`src/rtl/uart_mmio_pkg.sv`:
```
// ============================================================================
// Module : uart_mmio_pkg
// Brief  : Register offsets, STATUS bit positions and field widths shared by
//          the UART MMIO bridge.
// Rev    : 1.0 - initial release
// ============================================================================
`default_nettype none

package uart_mmio_pkg;

    localparam logic [3:0] RXDATA_OFF = 4'h0;
    localparam logic [3:0] TXDATA_OFF = 4'h4;
    localparam logic [3:0] STATUS_OFF = 4'h8;
    localparam logic [3:0] CLEAR_OFF  = 4'hC;

    localparam int c_ST_RX_NONEMPTY = 0;
    localparam int c_ST_TX_NOTFULL  = 1;
    localparam int c_ST_RX_OVERRUN  = 2;
    localparam int c_ST_TX_OVERRUN  = 3;
    localparam int c_ST_RX_UNDERRUN = 4;

    localparam int c_ST_CNT_W       = 8;
    localparam int c_ST_RX_CNT_LSB  = 8;
    localparam int c_ST_TX_CNT_LSB  = 16;

    function automatic logic [c_ST_CNT_W-1:0] sat_count(input logic [31:0] v);
        return (v > 32'((1 << c_ST_CNT_W) - 1)) ? '1 : v[c_ST_CNT_W-1:0];
    endfunction

endpackage

`default_nettype wire

```
`src/rtl/uart_mmio_bridge_sync_fifo.sv`:
```
// ============================================================================
// Module : sync_fifo
// Brief  : Single-clock FIFO with wrap-bit pointers; a pop frees the slot for
//          a push in the same cycle, so push+pop works at any fill level.
// Rev    : 1.0 - initial release
// ============================================================================
`default_nettype none

module sync_fifo #(
    parameter int WIDTH = 8,
    parameter int DEPTH = 8
) (
    input  logic                     clk,
    input  logic                     rst,
    input  logic                     push,
    input  logic                     pop,
    input  logic [WIDTH-1:0]         din,
    output logic [WIDTH-1:0]         dout,
    output logic                     full,
    output logic                     empty,
    output logic [$clog2(DEPTH):0]   count
);

    localparam int c_AW = $clog2(DEPTH);

    logic [WIDTH-1:0] r_mem [DEPTH];
    logic [c_AW:0]    r_wptr;
    logic [c_AW:0]    r_rptr;
    logic             w_do_push;
    logic             w_do_pop;

    assign empty = (r_wptr == r_rptr);
    assign full  = (r_wptr[c_AW] != r_rptr[c_AW]) &&
                   (r_wptr[c_AW-1:0] == r_rptr[c_AW-1:0]);
    assign count = r_wptr - r_rptr;
    assign dout  = r_mem[r_rptr[c_AW-1:0]];

    assign w_do_pop  = pop & ~empty;
    assign w_do_push = push & (~full | w_do_pop);

    always_ff @(posedge clk or negedge rst) begin
        if (!rst) begin
            r_wptr <= '0;
            r_rptr <= '0;
        end else begin
            if (w_do_push) r_wptr <= r_wptr + 1'b1;
            if (w_do_pop)  r_rptr <= r_rptr + 1'b1;
        end
    end

    always_ff @(posedge clk) begin
        if (w_do_push) r_mem[r_wptr[c_AW-1:0]] <= din;
    end

endmodule

`default_nettype wire

```
`src/rtl/uart_mmio_bridge.sv`:
```
// ============================================================================
// Module : uart_mmio_bridge
// Brief  : CPU load/store to ready/valid UART bridge with TX/RX FIFOs, STATUS
//          and sticky error flags. Optional macro UART_IRQ_EN adds irq + IE.
// Rev    : 1.0 - initial release
// ============================================================================
`default_nettype none

module uart_mmio_bridge
    import uart_mmio_pkg::*;
#(
    parameter int          TX_DEPTH  = 8,
    parameter int          RX_DEPTH  = 8,
    parameter int          CHAR_W    = 8,
    parameter logic [31:0] BASE_ADDR = 32'h8000_0000
) (
    input  logic              clk,
    input  logic              rst,
    input  logic              stall,
    input  logic [31:0]       addr,
    input  logic              re,
    input  logic              we,
    input  logic [31:0]       wdata,
    output logic [31:0]       rdata,
    output logic              hit,
    output logic [CHAR_W-1:0] tx_data,
    output logic              tx_valid,
    input  logic              tx_ready,
    input  logic [CHAR_W-1:0] rx_data,
    input  logic              rx_valid,
    output logic              rx_ready
`ifdef UART_IRQ_EN
    ,
    output logic              irq
`endif
);

    localparam int c_TXC_W = $clog2(TX_DEPTH) + 1;
    localparam int c_RXC_W = $clog2(RX_DEPTH) + 1;

    logic               w_access, w_wr, w_rd;
    logic [1:0]         w_word;
    logic               w_sel_rx, w_sel_tx, w_sel_st, w_sel_clr;
    logic               w_tx_push, w_tx_pop, w_tx_full, w_tx_empty;
    logic [c_TXC_W-1:0] w_tx_count;
    logic               w_rx_push, w_rx_pop, w_rx_full, w_rx_empty;
    logic [c_RXC_W-1:0] w_rx_count;
    logic [CHAR_W-1:0]  w_rx_head;
    logic               r_run;
    logic [31:0]        r_rdata, w_rd_mux, w_status;
    logic [c_ST_RX_UNDERRUN:c_ST_RX_OVERRUN] r_flags, w_flag_set, w_flag_clr;
    logic               w_unused;

    assign hit      = (addr[31:4] == BASE_ADDR[31:4]);
    assign w_access = hit & ~stall;
    assign w_wr     = w_access & we;
    assign w_rd     = w_access & re & ~we;
    assign w_word   = addr[3:2];

    assign w_sel_rx  = (w_word == RXDATA_OFF[3:2]);
    assign w_sel_tx  = (w_word == TXDATA_OFF[3:2]);
    assign w_sel_st  = (w_word == STATUS_OFF[3:2]);
    assign w_sel_clr = (w_word == CLEAR_OFF[3:2]);

    // r_run holds the UART-facing outputs quiet until the first edge after reset
    assign tx_valid  = r_run & ~w_tx_empty;
    assign w_tx_pop  = tx_valid & tx_ready;
    assign w_tx_push = w_wr & w_sel_tx;

    assign rx_ready  = r_run & ~w_rx_full;
    assign w_rx_push = r_run & rx_valid;
    assign w_rx_pop  = w_rd & w_sel_rx;

    sync_fifo #(.WIDTH(CHAR_W), .DEPTH(TX_DEPTH)) u_tx_fifo (
        .clk   (clk),
        .rst   (rst),
        .push  (w_tx_push),
        .pop   (w_tx_pop),
        .din   (wdata[CHAR_W-1:0]),
        .dout  (tx_data),
        .full  (w_tx_full),
        .empty (w_tx_empty),
        .count (w_tx_count)
    );

    sync_fifo #(.WIDTH(CHAR_W), .DEPTH(RX_DEPTH)) u_rx_fifo (
        .clk   (clk),
        .rst   (rst),
        .push  (w_rx_push),
        .pop   (w_rx_pop),
        .din   (rx_data),
        .dout  (w_rx_head),
        .full  (w_rx_full),
        .empty (w_rx_empty),
        .count (w_rx_count)
    );

    always_comb begin
        w_flag_set = '0;
        w_flag_set[c_ST_RX_OVERRUN]  = w_rx_push & w_rx_full & ~w_rx_pop;
        w_flag_set[c_ST_TX_OVERRUN]  = w_tx_push & w_tx_full & ~w_tx_pop;
        w_flag_set[c_ST_RX_UNDERRUN] = w_rx_pop & w_rx_empty;
    end

    assign w_flag_clr = (w_wr & w_sel_clr) ?
                        wdata[c_ST_RX_UNDERRUN:c_ST_RX_OVERRUN] : '0;

    always_comb begin
        w_status = '0;
        w_status[c_ST_RX_NONEMPTY] = ~w_rx_empty;
        w_status[c_ST_TX_NOTFULL]  = ~w_tx_full;
        w_status[c_ST_RX_UNDERRUN:c_ST_RX_OVERRUN] = r_flags;
        w_status[c_ST_RX_CNT_LSB +: c_ST_CNT_W] = sat_count(32'(w_rx_count));
        w_status[c_ST_TX_CNT_LSB +: c_ST_CNT_W] = sat_count(32'(w_tx_count));
    end

`ifdef UART_IRQ_EN
    logic [1:0] r_ie;
    logic       r_irq;

    always_comb begin
        w_rd_mux = '0;
        if (w_sel_rx)       w_rd_mux = w_rx_empty ? '0 : 32'(w_rx_head);
        else if (w_sel_st)  w_rd_mux = w_status;
        else if (w_sel_clr) w_rd_mux = {30'b0, r_ie};
    end

    always_ff @(posedge clk or negedge rst) begin
        if (!rst) begin
            r_ie  <= 2'b00;
            r_irq <= 1'b0;
        end else begin
            if (w_wr & w_sel_clr) r_ie <= wdata[1:0];
            r_irq <= |(r_ie & {w_tx_empty, ~w_rx_empty}) | (|r_flags);
        end
    end

    assign irq = r_irq;
`else
    always_comb begin
        w_rd_mux = '0;
        if (w_sel_rx)      w_rd_mux = w_rx_empty ? '0 : 32'(w_rx_head);
        else if (w_sel_st) w_rd_mux = w_status;
    end
`endif

    always_ff @(posedge clk or negedge rst) begin
        if (!rst) begin
            r_run   <= 1'b0;
            r_rdata <= '0;
            r_flags <= '0;
        end else begin
            r_run   <= 1'b1;
            if (w_rd) r_rdata <= w_rd_mux;
            // a flag raised in the same cycle as its CLEAR stays set
            r_flags <= (r_flags & ~w_flag_clr) | w_flag_set;
        end
    end

    assign rdata = r_rdata;

    assign w_unused = &{1'b0, addr[1:0], wdata[31:CHAR_W]};

endmodule

`default_nettype wire
```
`config.mk`:
```
export PLATFORM = asap7
export DESIGN_NAME = uart_mmio_bridge
export DESIGN_NICKNAME = d
export VERILOG_FILES = /design/src/rtl/uart_mmio_pkg.sv /design/src/rtl/uart_mmio_bridge_sync_fifo.sv /design/src/rtl/uart_mmio_bridge.sv
export SDC_FILE = /design/constraint.sdc
export NUM_CORES = 1
export LEC_CHECK = 0
export BUFFER_PORTS_ARGS = -buffer_cell BUFx2_ASAP7_75t_R
export CAP_MARGIN = 20
export CORE_MARGIN = 1.2
export CORE_UTILIZATION = 60
export CORNER = TC
export CTS_CLUSTER_DIAMETER = 40
export DETAILED_ROUTE_END_ITERATION = 8
export PLACE_DENSITY = 0.83
export SLEW_MARGIN = 20
export SYNTH_ARGS = -nofsm -noshare
export SYNTH_HDL_FRONTEND = slang
export SYNTH_SLANG_ARGS = --single-unit
```
`constraint.sdc`:
```
# times in ps, capacitances in fF
create_clock -name clk -period 480 [get_ports clk]
set_input_delay 96 -clock clk [delete_from_list [all_inputs] [get_ports clk]]
set_output_delay 96 -clock clk [all_outputs]
set_load 3 [all_outputs]
```
After elaboration in Yosys (flattened, before gate mapping) --
Memory sizes are Yosys's and may differ from the RTL's. Cells that the tools add are included. W data, S select, Z words.
Storage, ports and cells: output and inout port bits 43, bits in registers 52, input port bits 79, bits in read-only memories 0, word-level logic and storage cells 69, RAM bits 128, memories kept 2, bits in latches 0
Memory list:
- u_rx_fifo.r_mem | words 8, width 8, read ports 1, clocked after memory_dff 0, write ports 1, RTL line uart_mmio_bridge_sync_fifo.sv:26 | logic [WIDTH-1:0] r_mem [DEPTH];
- u_tx_fifo.r_mem | words 8, width 8, read ports 1, clocked after memory_dff 0, write ports 1, RTL line uart_mmio_bridge_sync_fifo.sv:26
Operators by class: $mul 0, equality and inequality tests 10, div/mod/pow operators 0, shifts and indexed selects 0, $lt $le $gt $ge 0, reductions and logical operators 3, bitwise gates (word level) 33, muxes and demuxes 8, $add $sub $neg 6
Operator list (count):
- $mux W32 | 1
- $eq A28 B28 Y1 const B | 1
- $and A1 B1 Y1 | 20
- $mux W20 | 1
- $add A4 B1 Y4 const B | 4
- $eq A4 B4 Y1 | 2
- $mux W8 | 1
- $not A1 Y1 | 8
- $sub A4 B4 Y4 | 2
- $eq A3 B3 Y1 | 2
- $eq A2 B2 Y1 const B | 2
- $mux W1 | 4
- $and A3 B3 Y3 | 1
- $mux W3 | 1
- $not A3 Y3 | 1
- $or A3 B3 Y3 | 1
- $eq A2 B1 Y1 const B | 1
- $logic_and A1 B1 Y1 | 2
- $logic_not A2 Y1 | 1
- $ne A1 B1 Y1 | 2
- $or A1 B1 Y1 | 2

Logic depth before layout (Yosys ltp) --
Gate-level depths: netlist of the first run.
depth after elaboration 10, depth in mapped cells 11, mapped depth without buffers 8

Cells and area by module --
From an unflattened synthesis of the first run, not the netlist that was laid out.
Unflattened totals: cell total of the unflattened synthesis 1056, area total of the unflattened synthesis 130.126 um^2
By module, submodules not included:
- sync_fifo | seq. area each 21.695 um^2, instances 2, cells an instance 442, area an instance 54.835 um^2
- uart_mmio_bridge | seq. area each 7.582 um^2, instances 1, cells an instance 172, area an instance 20.456 um^2

Worst setup path before layout of the first run --
OpenSTA, ideal clock, no wires.
kind in2out, start point input addr[9], end point output hit, data required time 384.0 ps, slack 90.1 ps, stages on the path 5, buffers on the path 1, data arrival time 293.9 ps, path through OR4x1 -> OR5x1 -> OR3x1 -> BUFx2 -> INVx1
Between the ends: cells in the longest elaborated chain, start to end 1
Ends and longest elaborated chain:
- from (decl) | RTL line uart_mmio_bridge.sv:20 | input logic [31:0] addr,
- $eq A28 B28 Y1 | RTL line uart_mmio_bridge.sv:54 | assign hit = (addr[31:4] == BASE_ADDR[31:4]);
- to (decl) | RTL line uart_mmio_bridge.sv:25 | output logic hit,
Every way passes these cells.

Worst setup path after layout of the first run --
start point register u_tx_fifo.r_rptr[0], end point output tx_data[3]
Between the ends: cells in the longest elaborated chain, start to end 1
Ends and longest elaborated chain:
- from (decl) | RTL line uart_mmio_bridge_sync_fifo.sv:28 | logic [c_AW:0] r_rptr;
- from (signal assigned) | RTL line uart_mmio_bridge_sync_fifo.sv:47 | if (w_do_pop) r_rptr <= r_rptr + 1'b1;
- $mem_v2 Z8 W8
- to (decl) | RTL line uart_mmio_bridge.sv:26 | output logic [CHAR_W-1:0] tx_data,
Every way passes these cells.

==> results of run 1 <==
-- through the flow --
step	cell area, um^2	setup slack, ps
after detailed placement	144	61.5
after global routing	150	0.383
final	150	10.7
after floorplan	140	90.1
after CTS	150	5.99
after global placement	144	63.6
-- registers in the layout, summed over array words and instances, names as in the netlist --
register / count
u_rx_fifo.r_rptr: 4
u_tx_fifo.r_mem: 64
u_rx_fifo.r_mem: 64
u_tx_fifo.r_rptr: 4
r_run: 1
rdata: 16
u_rx_fifo.r_wptr: 4
u_tx_fifo.r_wptr: 4
r_flags: 3
-- kinds of logic (layout without fill, tap and decap cells) --
| group | Yosys count | after routing | share of synthesized area |
|---|---|---|---|
| xor+xnor | 29 | 29 | 0.0339 |
| flops | 164 | 164 | 0.370 |
| fa+ha+maj | 4 | 4 | 0.00593 |
| buf+inv | 240 | 281 | 0.0965 |
| compound gates | 369 | 369 | 0.295 |
| simple gates | 298 | 298 | 0.198 |
| other cells | 2 | 53 | 0.000635 |
-- per-layer routing --
layer | up-vias | wire, um
M3 | 900 | 1370
M4 | 90 | 481
M6 | 3 | 1
M5 | 5 | 87
M7 | - | 1
M2 | 5552 | 1050
M1 | 3955 | -
-- report_power, final --
part | switching, W | leakage, nW | internal [W] | total [W]
logic | 0.000330 | 87.2 | 0.000335 | 0.000665
registers | 0.0000690 | 34.6 | 0.000555 | 0.000624
clock network | 0.000177 | 7.40 | 0.000182 | 0.000359
total | 0.000576 | 129 | 0.00107 | 0.00165
-- critical path: stages, from the launching register on --
cell and delay (ps):
DFFASRHQNx1 65, BUFx3 63, NAND2x1 16, OA211x2 43
OR3x1 32, OA21x2 19, BUFx2 24
-- cell usage after synthesis --
| cell type | n | area (um^2) |
|---|---|---|
| AND2x2 | 32 | 2.80 |
| OA22x2 | 4 | 0.583 |
| INVx2 | 2 | 0.117 |
| OA21x2 | 69 | 7.04 |
| OR4x1 | 19 | 1.94 |
| BUFx6f | 2 | 0.292 |
| TIELOx1 | 1 | 0.0437 |
| NOR3x1 | 3 | 0.481 |
| AO22x1 | 1 | 0.131 |
| TIEHIx1 | 1 | 0.0437 |
| OR3x1 | 79 | 6.91 |
| XNOR2x1 | 1 | 0.175 |
| BUFx2 | 82 | 5.98 |
| XNOR2x2 | 17 | 2.73 |
| INVx1 | 150 | 6.56 |
| AO22x2 | 32 | 4.67 |
| OA211x2 | 56 | 6.53 |
| FAx1 | 4 | 0.816 |
| DFFASRHQNx1 | 36 | 13.6 |
| BUFx3 | 4 | 0.350 |
| AO32x1 | 1 | 0.117 |
| OR4x2 | 4 | 0.467 |
| AOI211x1 | 4 | 0.700 |
| OR5x1 | 5 | 0.583 |
| AOI21x1 | 5 | 0.583 |
| AND3x1 | 23 | 2.01 |
| AO21x1 | 124 | 10.8 |
| AND4x1 | 6 | 0.612 |
| NAND2x1 | 79 | 6.91 |
| NOR2x1 | 34 | 2.97 |
| AOI22x1 | 1 | 0.146 |
| XOR2x2 | 11 | 1.76 |
| AND5x1 | 10 | 1.17 |
| DFFHQNx1 | 128 | 37.3 |
| OR2x2 | 4 | 0.350 |
| OAI21x1 | 40 | 4.67 |
| OA33x2 | 32 | 4.67 |
-- what timing repair did --
item                                    CTS  global route
endpoints found under the setup margin    0             2
gates resized for setup                   0             1
endpoints found under the hold margin     0             0
-- cell type report --
type	instances	area, um^2	share of cell area
clock inverter	12	2.35	0.0156
tie	53	2.32	0.0154
inverter	152	6.69	0.0446
multi-input combinational	700	73.4	0.489
tap	110	3.21	0.0214
timing repair buffer	97	7.39	0.0492
sequential	164	51.0	0.339
clock buffer	20	3.85	0.0256
-- cell usage in the layout (no fill, tap or decap), types with 3 or more instances in the layout --
master	n
NOR2x1	34
AOI211x1	4
OR4x1	19
AO21x1	124
XNOR2x2	17
OAI21x1	40
OR2x2	4
TIELOx1	16
INVx1	149
BUFx3	17
AND3x1	23
OA21x2	69
NOR3x1	3
INVx5	3
XOR2x2	11
OA22x2	4
NAND2x1	79
BUFx2	80
DFFASRHQNx1	36
AND4x1	6
OA33x2	32
DFFHQNx1	128
INVx2	3
TIEHIx1	37
AND5x1	10
FAx1	4
AND2x2	32
OR3x1	79
AOI21x1	5
OR5x1	5
AO22x2	32
OR4x2	4
OA211x2	56
BUFx10	18
-- worst max path at each step --
| stage | from | to | slack (ps) | depth (start not counted) |
|---|---|---|---|---|
| floorplan | addr[9] | hit | 90 | 5 |
| global placement | addr[9] | u_rx_fifo.r_mem[2][5] | 64 | 6 |
| detailed placement | addr[9] | u_rx_fifo.r_mem[2][4] | 62 | 6 |
| CTS | u_tx_fifo.r_rptr[1] | tx_data[5] | 6 | 6 |
| global route | u_tx_fifo.r_rptr[0] | tx_data[3] | 0.4 | 6 |
| finish | u_tx_fifo.r_rptr[0] | tx_data[3] | 11 | 6 |
==> metrics.cfg, run 1 <==
[outcome]
status=finished, final reports clean

[drt]
drtAntennaViolNets=0
drt_iter0_drc=397
vias_per_cell=8.03
totalWireLength_mm=2.99
routed_wire_length_per_instance_um=2.29
remaining_drc_errors=0
detailroute.via_count=10500
drt-pass1-iter-count=5

[synthesis]
netlist_area_um2=138
synth.distinct_cells=37
ys.warnings.count=1
synth_seq_cells=164
syn-mean-instance-area_um2=0.125
syn-instance-count=1106
synth.yosys.seq_area_share=0.370

[pwr]
power_leakage_nw=129
design_power_total_w=0.00165
power.density_cell_area_mw_per_mm2=11000
max-vdd-ir-drop_mv=5.50

[finish]
antenna_diodes=0
layout-drive-gt1-share=0.328
fill_cells=1218
syn2layout_area_growth_pct=9.02
design.final.nets=1268
finish.utilization=0.671
final_cell_count_no_fill=1308

[hold_path]
timing.hold.worst_endpoint=r_flags[3]
path_class_of_the_lowest_slack_min_delay_path=input pin to register
worst_hold_startpoint=addr[3]
worst_hold_path.num_cells=2

[grt]
grt_first_pass_wirelength_mm=4.60
global_route.usage.m3=0.214
grt_overflow=0
grtUsageTotal=0.116
first_global_vias=9221
grt_busiest_layer=M2
grt.m2_usage=0.301
grt_use_m4=0.0285
grt_start_max_net_pins=68

[clock_network]
cts_sinks=164
cts-root-buf=BUFx4
holdBufCountCts=0
tritoncts=done
ctsLongestPathBuffers=2
path_clk_slew_ps=18
insertion_delay_ps=88
post_cts.repair.setup_buffers=0
cts-buffers-inserted=17
cts.htree.levels=4

[sta]
timing_hold_violations_final=0
timing.fmax_mhz=2130
tightest_slew_ps=234
clock_skew_ps=6.16
tightest_hold_margin_ps=32.5
rsz0062_at_grt=false
period_share=0.978
setup_total_negative_slack_ps=0
slew_violations=0
report.final.setup_viol=0
fin_crit_ps=469
max-slew-margin-rel=0.270

[place]
place.port_buffers=79
place_congestion=0.585
dp.final_hpwl_mm=2.09
place.detailed.instances=1276

[floorplanning]
chipWidth_um=17.6
core_area_um2=224
die_area_um2=308
std_cell_rows=55
die-height_um=17.6
start_util=0.616
ports_placed_on_the_boundary=122

[setup_path]
cell_depth_of_the_worst_flop_to_flop_path=6
crit_path_start_kind=register
criticalPathCategory=register to output port
worstSetupEndpointType=output port
worstPathArrival_ps=373
reg2reg_slack_ps=87
crit_fanout=44
worst_r2r_startpoint=u_tx_fifo.r_wptr[1]
worstReg2RegEnd=u_tx_fifo.r_wptr[3]
worstPathRequired_ps=384

[job]
max_cap_violations=0

Power figures use the tool's default switching activity.
==> run 2: changes to the inputs <==
--- a/config.mk
+++ b/config.mk
@@ -7,12 +7,15 @@
 export LEC_CHECK = 0
 export BUFFER_PORTS_ARGS = -buffer_cell BUFx2_ASAP7_75t_R
 export CAP_MARGIN = 20
+export CELL_PAD_IN_SITES_DETAIL_PLACEMENT = 1
+export CELL_PAD_IN_SITES_GLOBAL_PLACEMENT = 1
 export CORE_MARGIN = 1.2
-export CORE_UTILIZATION = 60
+export CORE_UTILIZATION = 47
 export CORNER = TC
 export CTS_CLUSTER_DIAMETER = 40
 export DETAILED_ROUTE_END_ITERATION = 8
-export PLACE_DENSITY = 0.83
+export GPL_ROUTABILITY_DRIVEN = 0
+export PLACE_DENSITY_LB_ADDON = 0.1
 export SLEW_MARGIN = 20
 export SYNTH_ARGS = -nofsm -noshare
 export SYNTH_HDL_FRONTEND = slang
==> metrics.cfg, run 2 (synthesized netlist as in run 1, its figures left out) <==
[sta]
max-slew-margin-rel=0.505
timing_hold_violations_final=0
clock_skew_ps=6.69
setup_total_negative_slack_ps=0
period_share=0.964
fin_crit_ps=463
tightest_slew_ps=158
report.final.setup_viol=0
slew_violations=0
tightest_hold_margin_ps=34.2
timing.fmax_mhz=2160
rsz0062_at_grt=false

[clock_network]
insertion_delay_ps=88
cts-root-buf=BUFx4
ctsLongestPathBuffers=2
tritoncts=done
post_cts.repair.setup_buffers=0
cts_sinks=164
cts.htree.levels=4
cts-buffers-inserted=17
path_clk_slew_ps=17

[finish]
design.final.nets=1271
mostFrequentLayoutCells=INVx1, DFFHQNx1, AO21x1
fill_cells=2070
syn2layout_area_growth_pct=9.65
ff_latch_area_um2=51.0
antenna_diodes=0
layout-drive-gt1-share=0.329
finish.utilization=0.529
final_cell_count_no_fill=1325
layout.cells.most_common=INVx1
multiInputGateArea_um2=73.4

[setup_path]
crit_fanout=44
path_buf_inv=2
cp_top_family=compound AO/OA/AOI/OAI gates
worstSetupStartpoint=u_tx_fifo.r_rptr[1]
max_stage_delay_ps=72
crit_path_start_kind=register
crit_chain=BUFx4f, OA211x2, OR3x1, OA21x2, BUFx2
worstReg2RegEnd=u_tx_fifo.r_wptr[3]
cell_depth_of_the_worst_flop_to_flop_path=5
worst_r2r_startpoint=u_tx_fifo.r_rptr[0]
criticalPathCategory=register to output port
worst_path_cell_with_the_longest_stage_delay=DFFASRHQNx1
reg2reg_slack_ps=84
worstSetupEndpointType=output port
worstPathArrival_ps=367
worstPathRequired_ps=384

[drt]
remaining_drc_errors=0
m3_wirelength_mm=1.50
m4RoutedLength_um=356
drt-pass1-iter-count=4
detailroute.via_count=10500
totalWireLength_mm=3.37
wl_m2_mm=1.44
drt_iter0_drc=311
drtAntennaViolNets=0
top_signal_layer_used=M5
routed_wire_length_per_instance_um=2.55
vias_per_cell=7.93

[floorplanning]
chipWidth_um=19.5
ports_placed_on_the_boundary=122
std_cell_rows=62
die_area_um2=381
core_area_um2=286
die-height_um=19.5
start_util=0.482

[pwr]
power_leakage_nw=131
power.density_cell_area_mw_per_mm2=11200
design_power_total_w=0.00170
max-vdd-ir-drop_mv=3.90

[hold_path]
path_class_of_the_lowest_slack_min_delay_path=input pin to register
timing.hold.worst_endpoint=r_flags[3]
worst_hold_path.num_cells=2
worst_hold_startpoint=addr[3]

[outcome]
status=finished, final reports clean

[grt]
grt_first_pass_wirelength_mm=5.12
grt_start_max_net_pins=70
grt_overflow=0
grtUsageTotal=0.106
first_global_vias=9385

[place]
place.port_buffers=79
dp.final_hpwl_mm=2.39
place.detailed.instances=1293

[job]
max_cap_violations=0

==> run 2: repair_timing <==
item                                    CTS  global route
endpoints found under the setup margin    0             8
gates resized for setup                   0             2
hold buffers                              0             0
==> run 2: final cells by class <==
cell class,count,area share
Sequential cell,164,0.338
Timing Repair Buffer,100,0.0509
Tap cell,124,0.0239
Inverter,152,0.0442
Clock inverter,9,0.00898
Tie cell,53,0.0154
Multi-Input combinational cell,700,0.486
Clock buffer,23,0.0333
==> run 2: how the worst max path moves through the flow <==
stage	to	cells past startpoint	slack, ps
floorplan	hit	5	90
global placement	u_rx_fifo.r_mem[6][4]	6	60
detailed placement	u_rx_fifo.r_mem[6][2]	6	61
CTS	tx_data[4]	5	9
global route	tx_data[3]	5	0.7
finish	tx_data[3]	5	17
==> run 2: per-layer routing <==
layer	vias to the layer above	GRT usage
M1	3962	-
M2	5894	0.273
M3	577	0.191
M4	71	0.0303
M5	0	0.0244
M6	0	0
M7	-	0
==> run 2: power by group <==
group          internal (W)  leakage (nW)  total (W)  switching (W)
Sequential         0.000555          34.6   0.000624      0.0000688
Combinational      0.000335          87.7   0.000667       0.000331
Clock              0.000232          8.79   0.000406       0.000174
==> run 2: per-stage QoR <==
stage | instance area, um^2 | worst slack (ps)
after detailed placement | 145 | 60.7
after CTS | 151 | 8.54
final | 151 | 17.4
after global routing | 151 | 0.730
after floorplan | 140 | 90.1
after global placement | 145 | 59.8
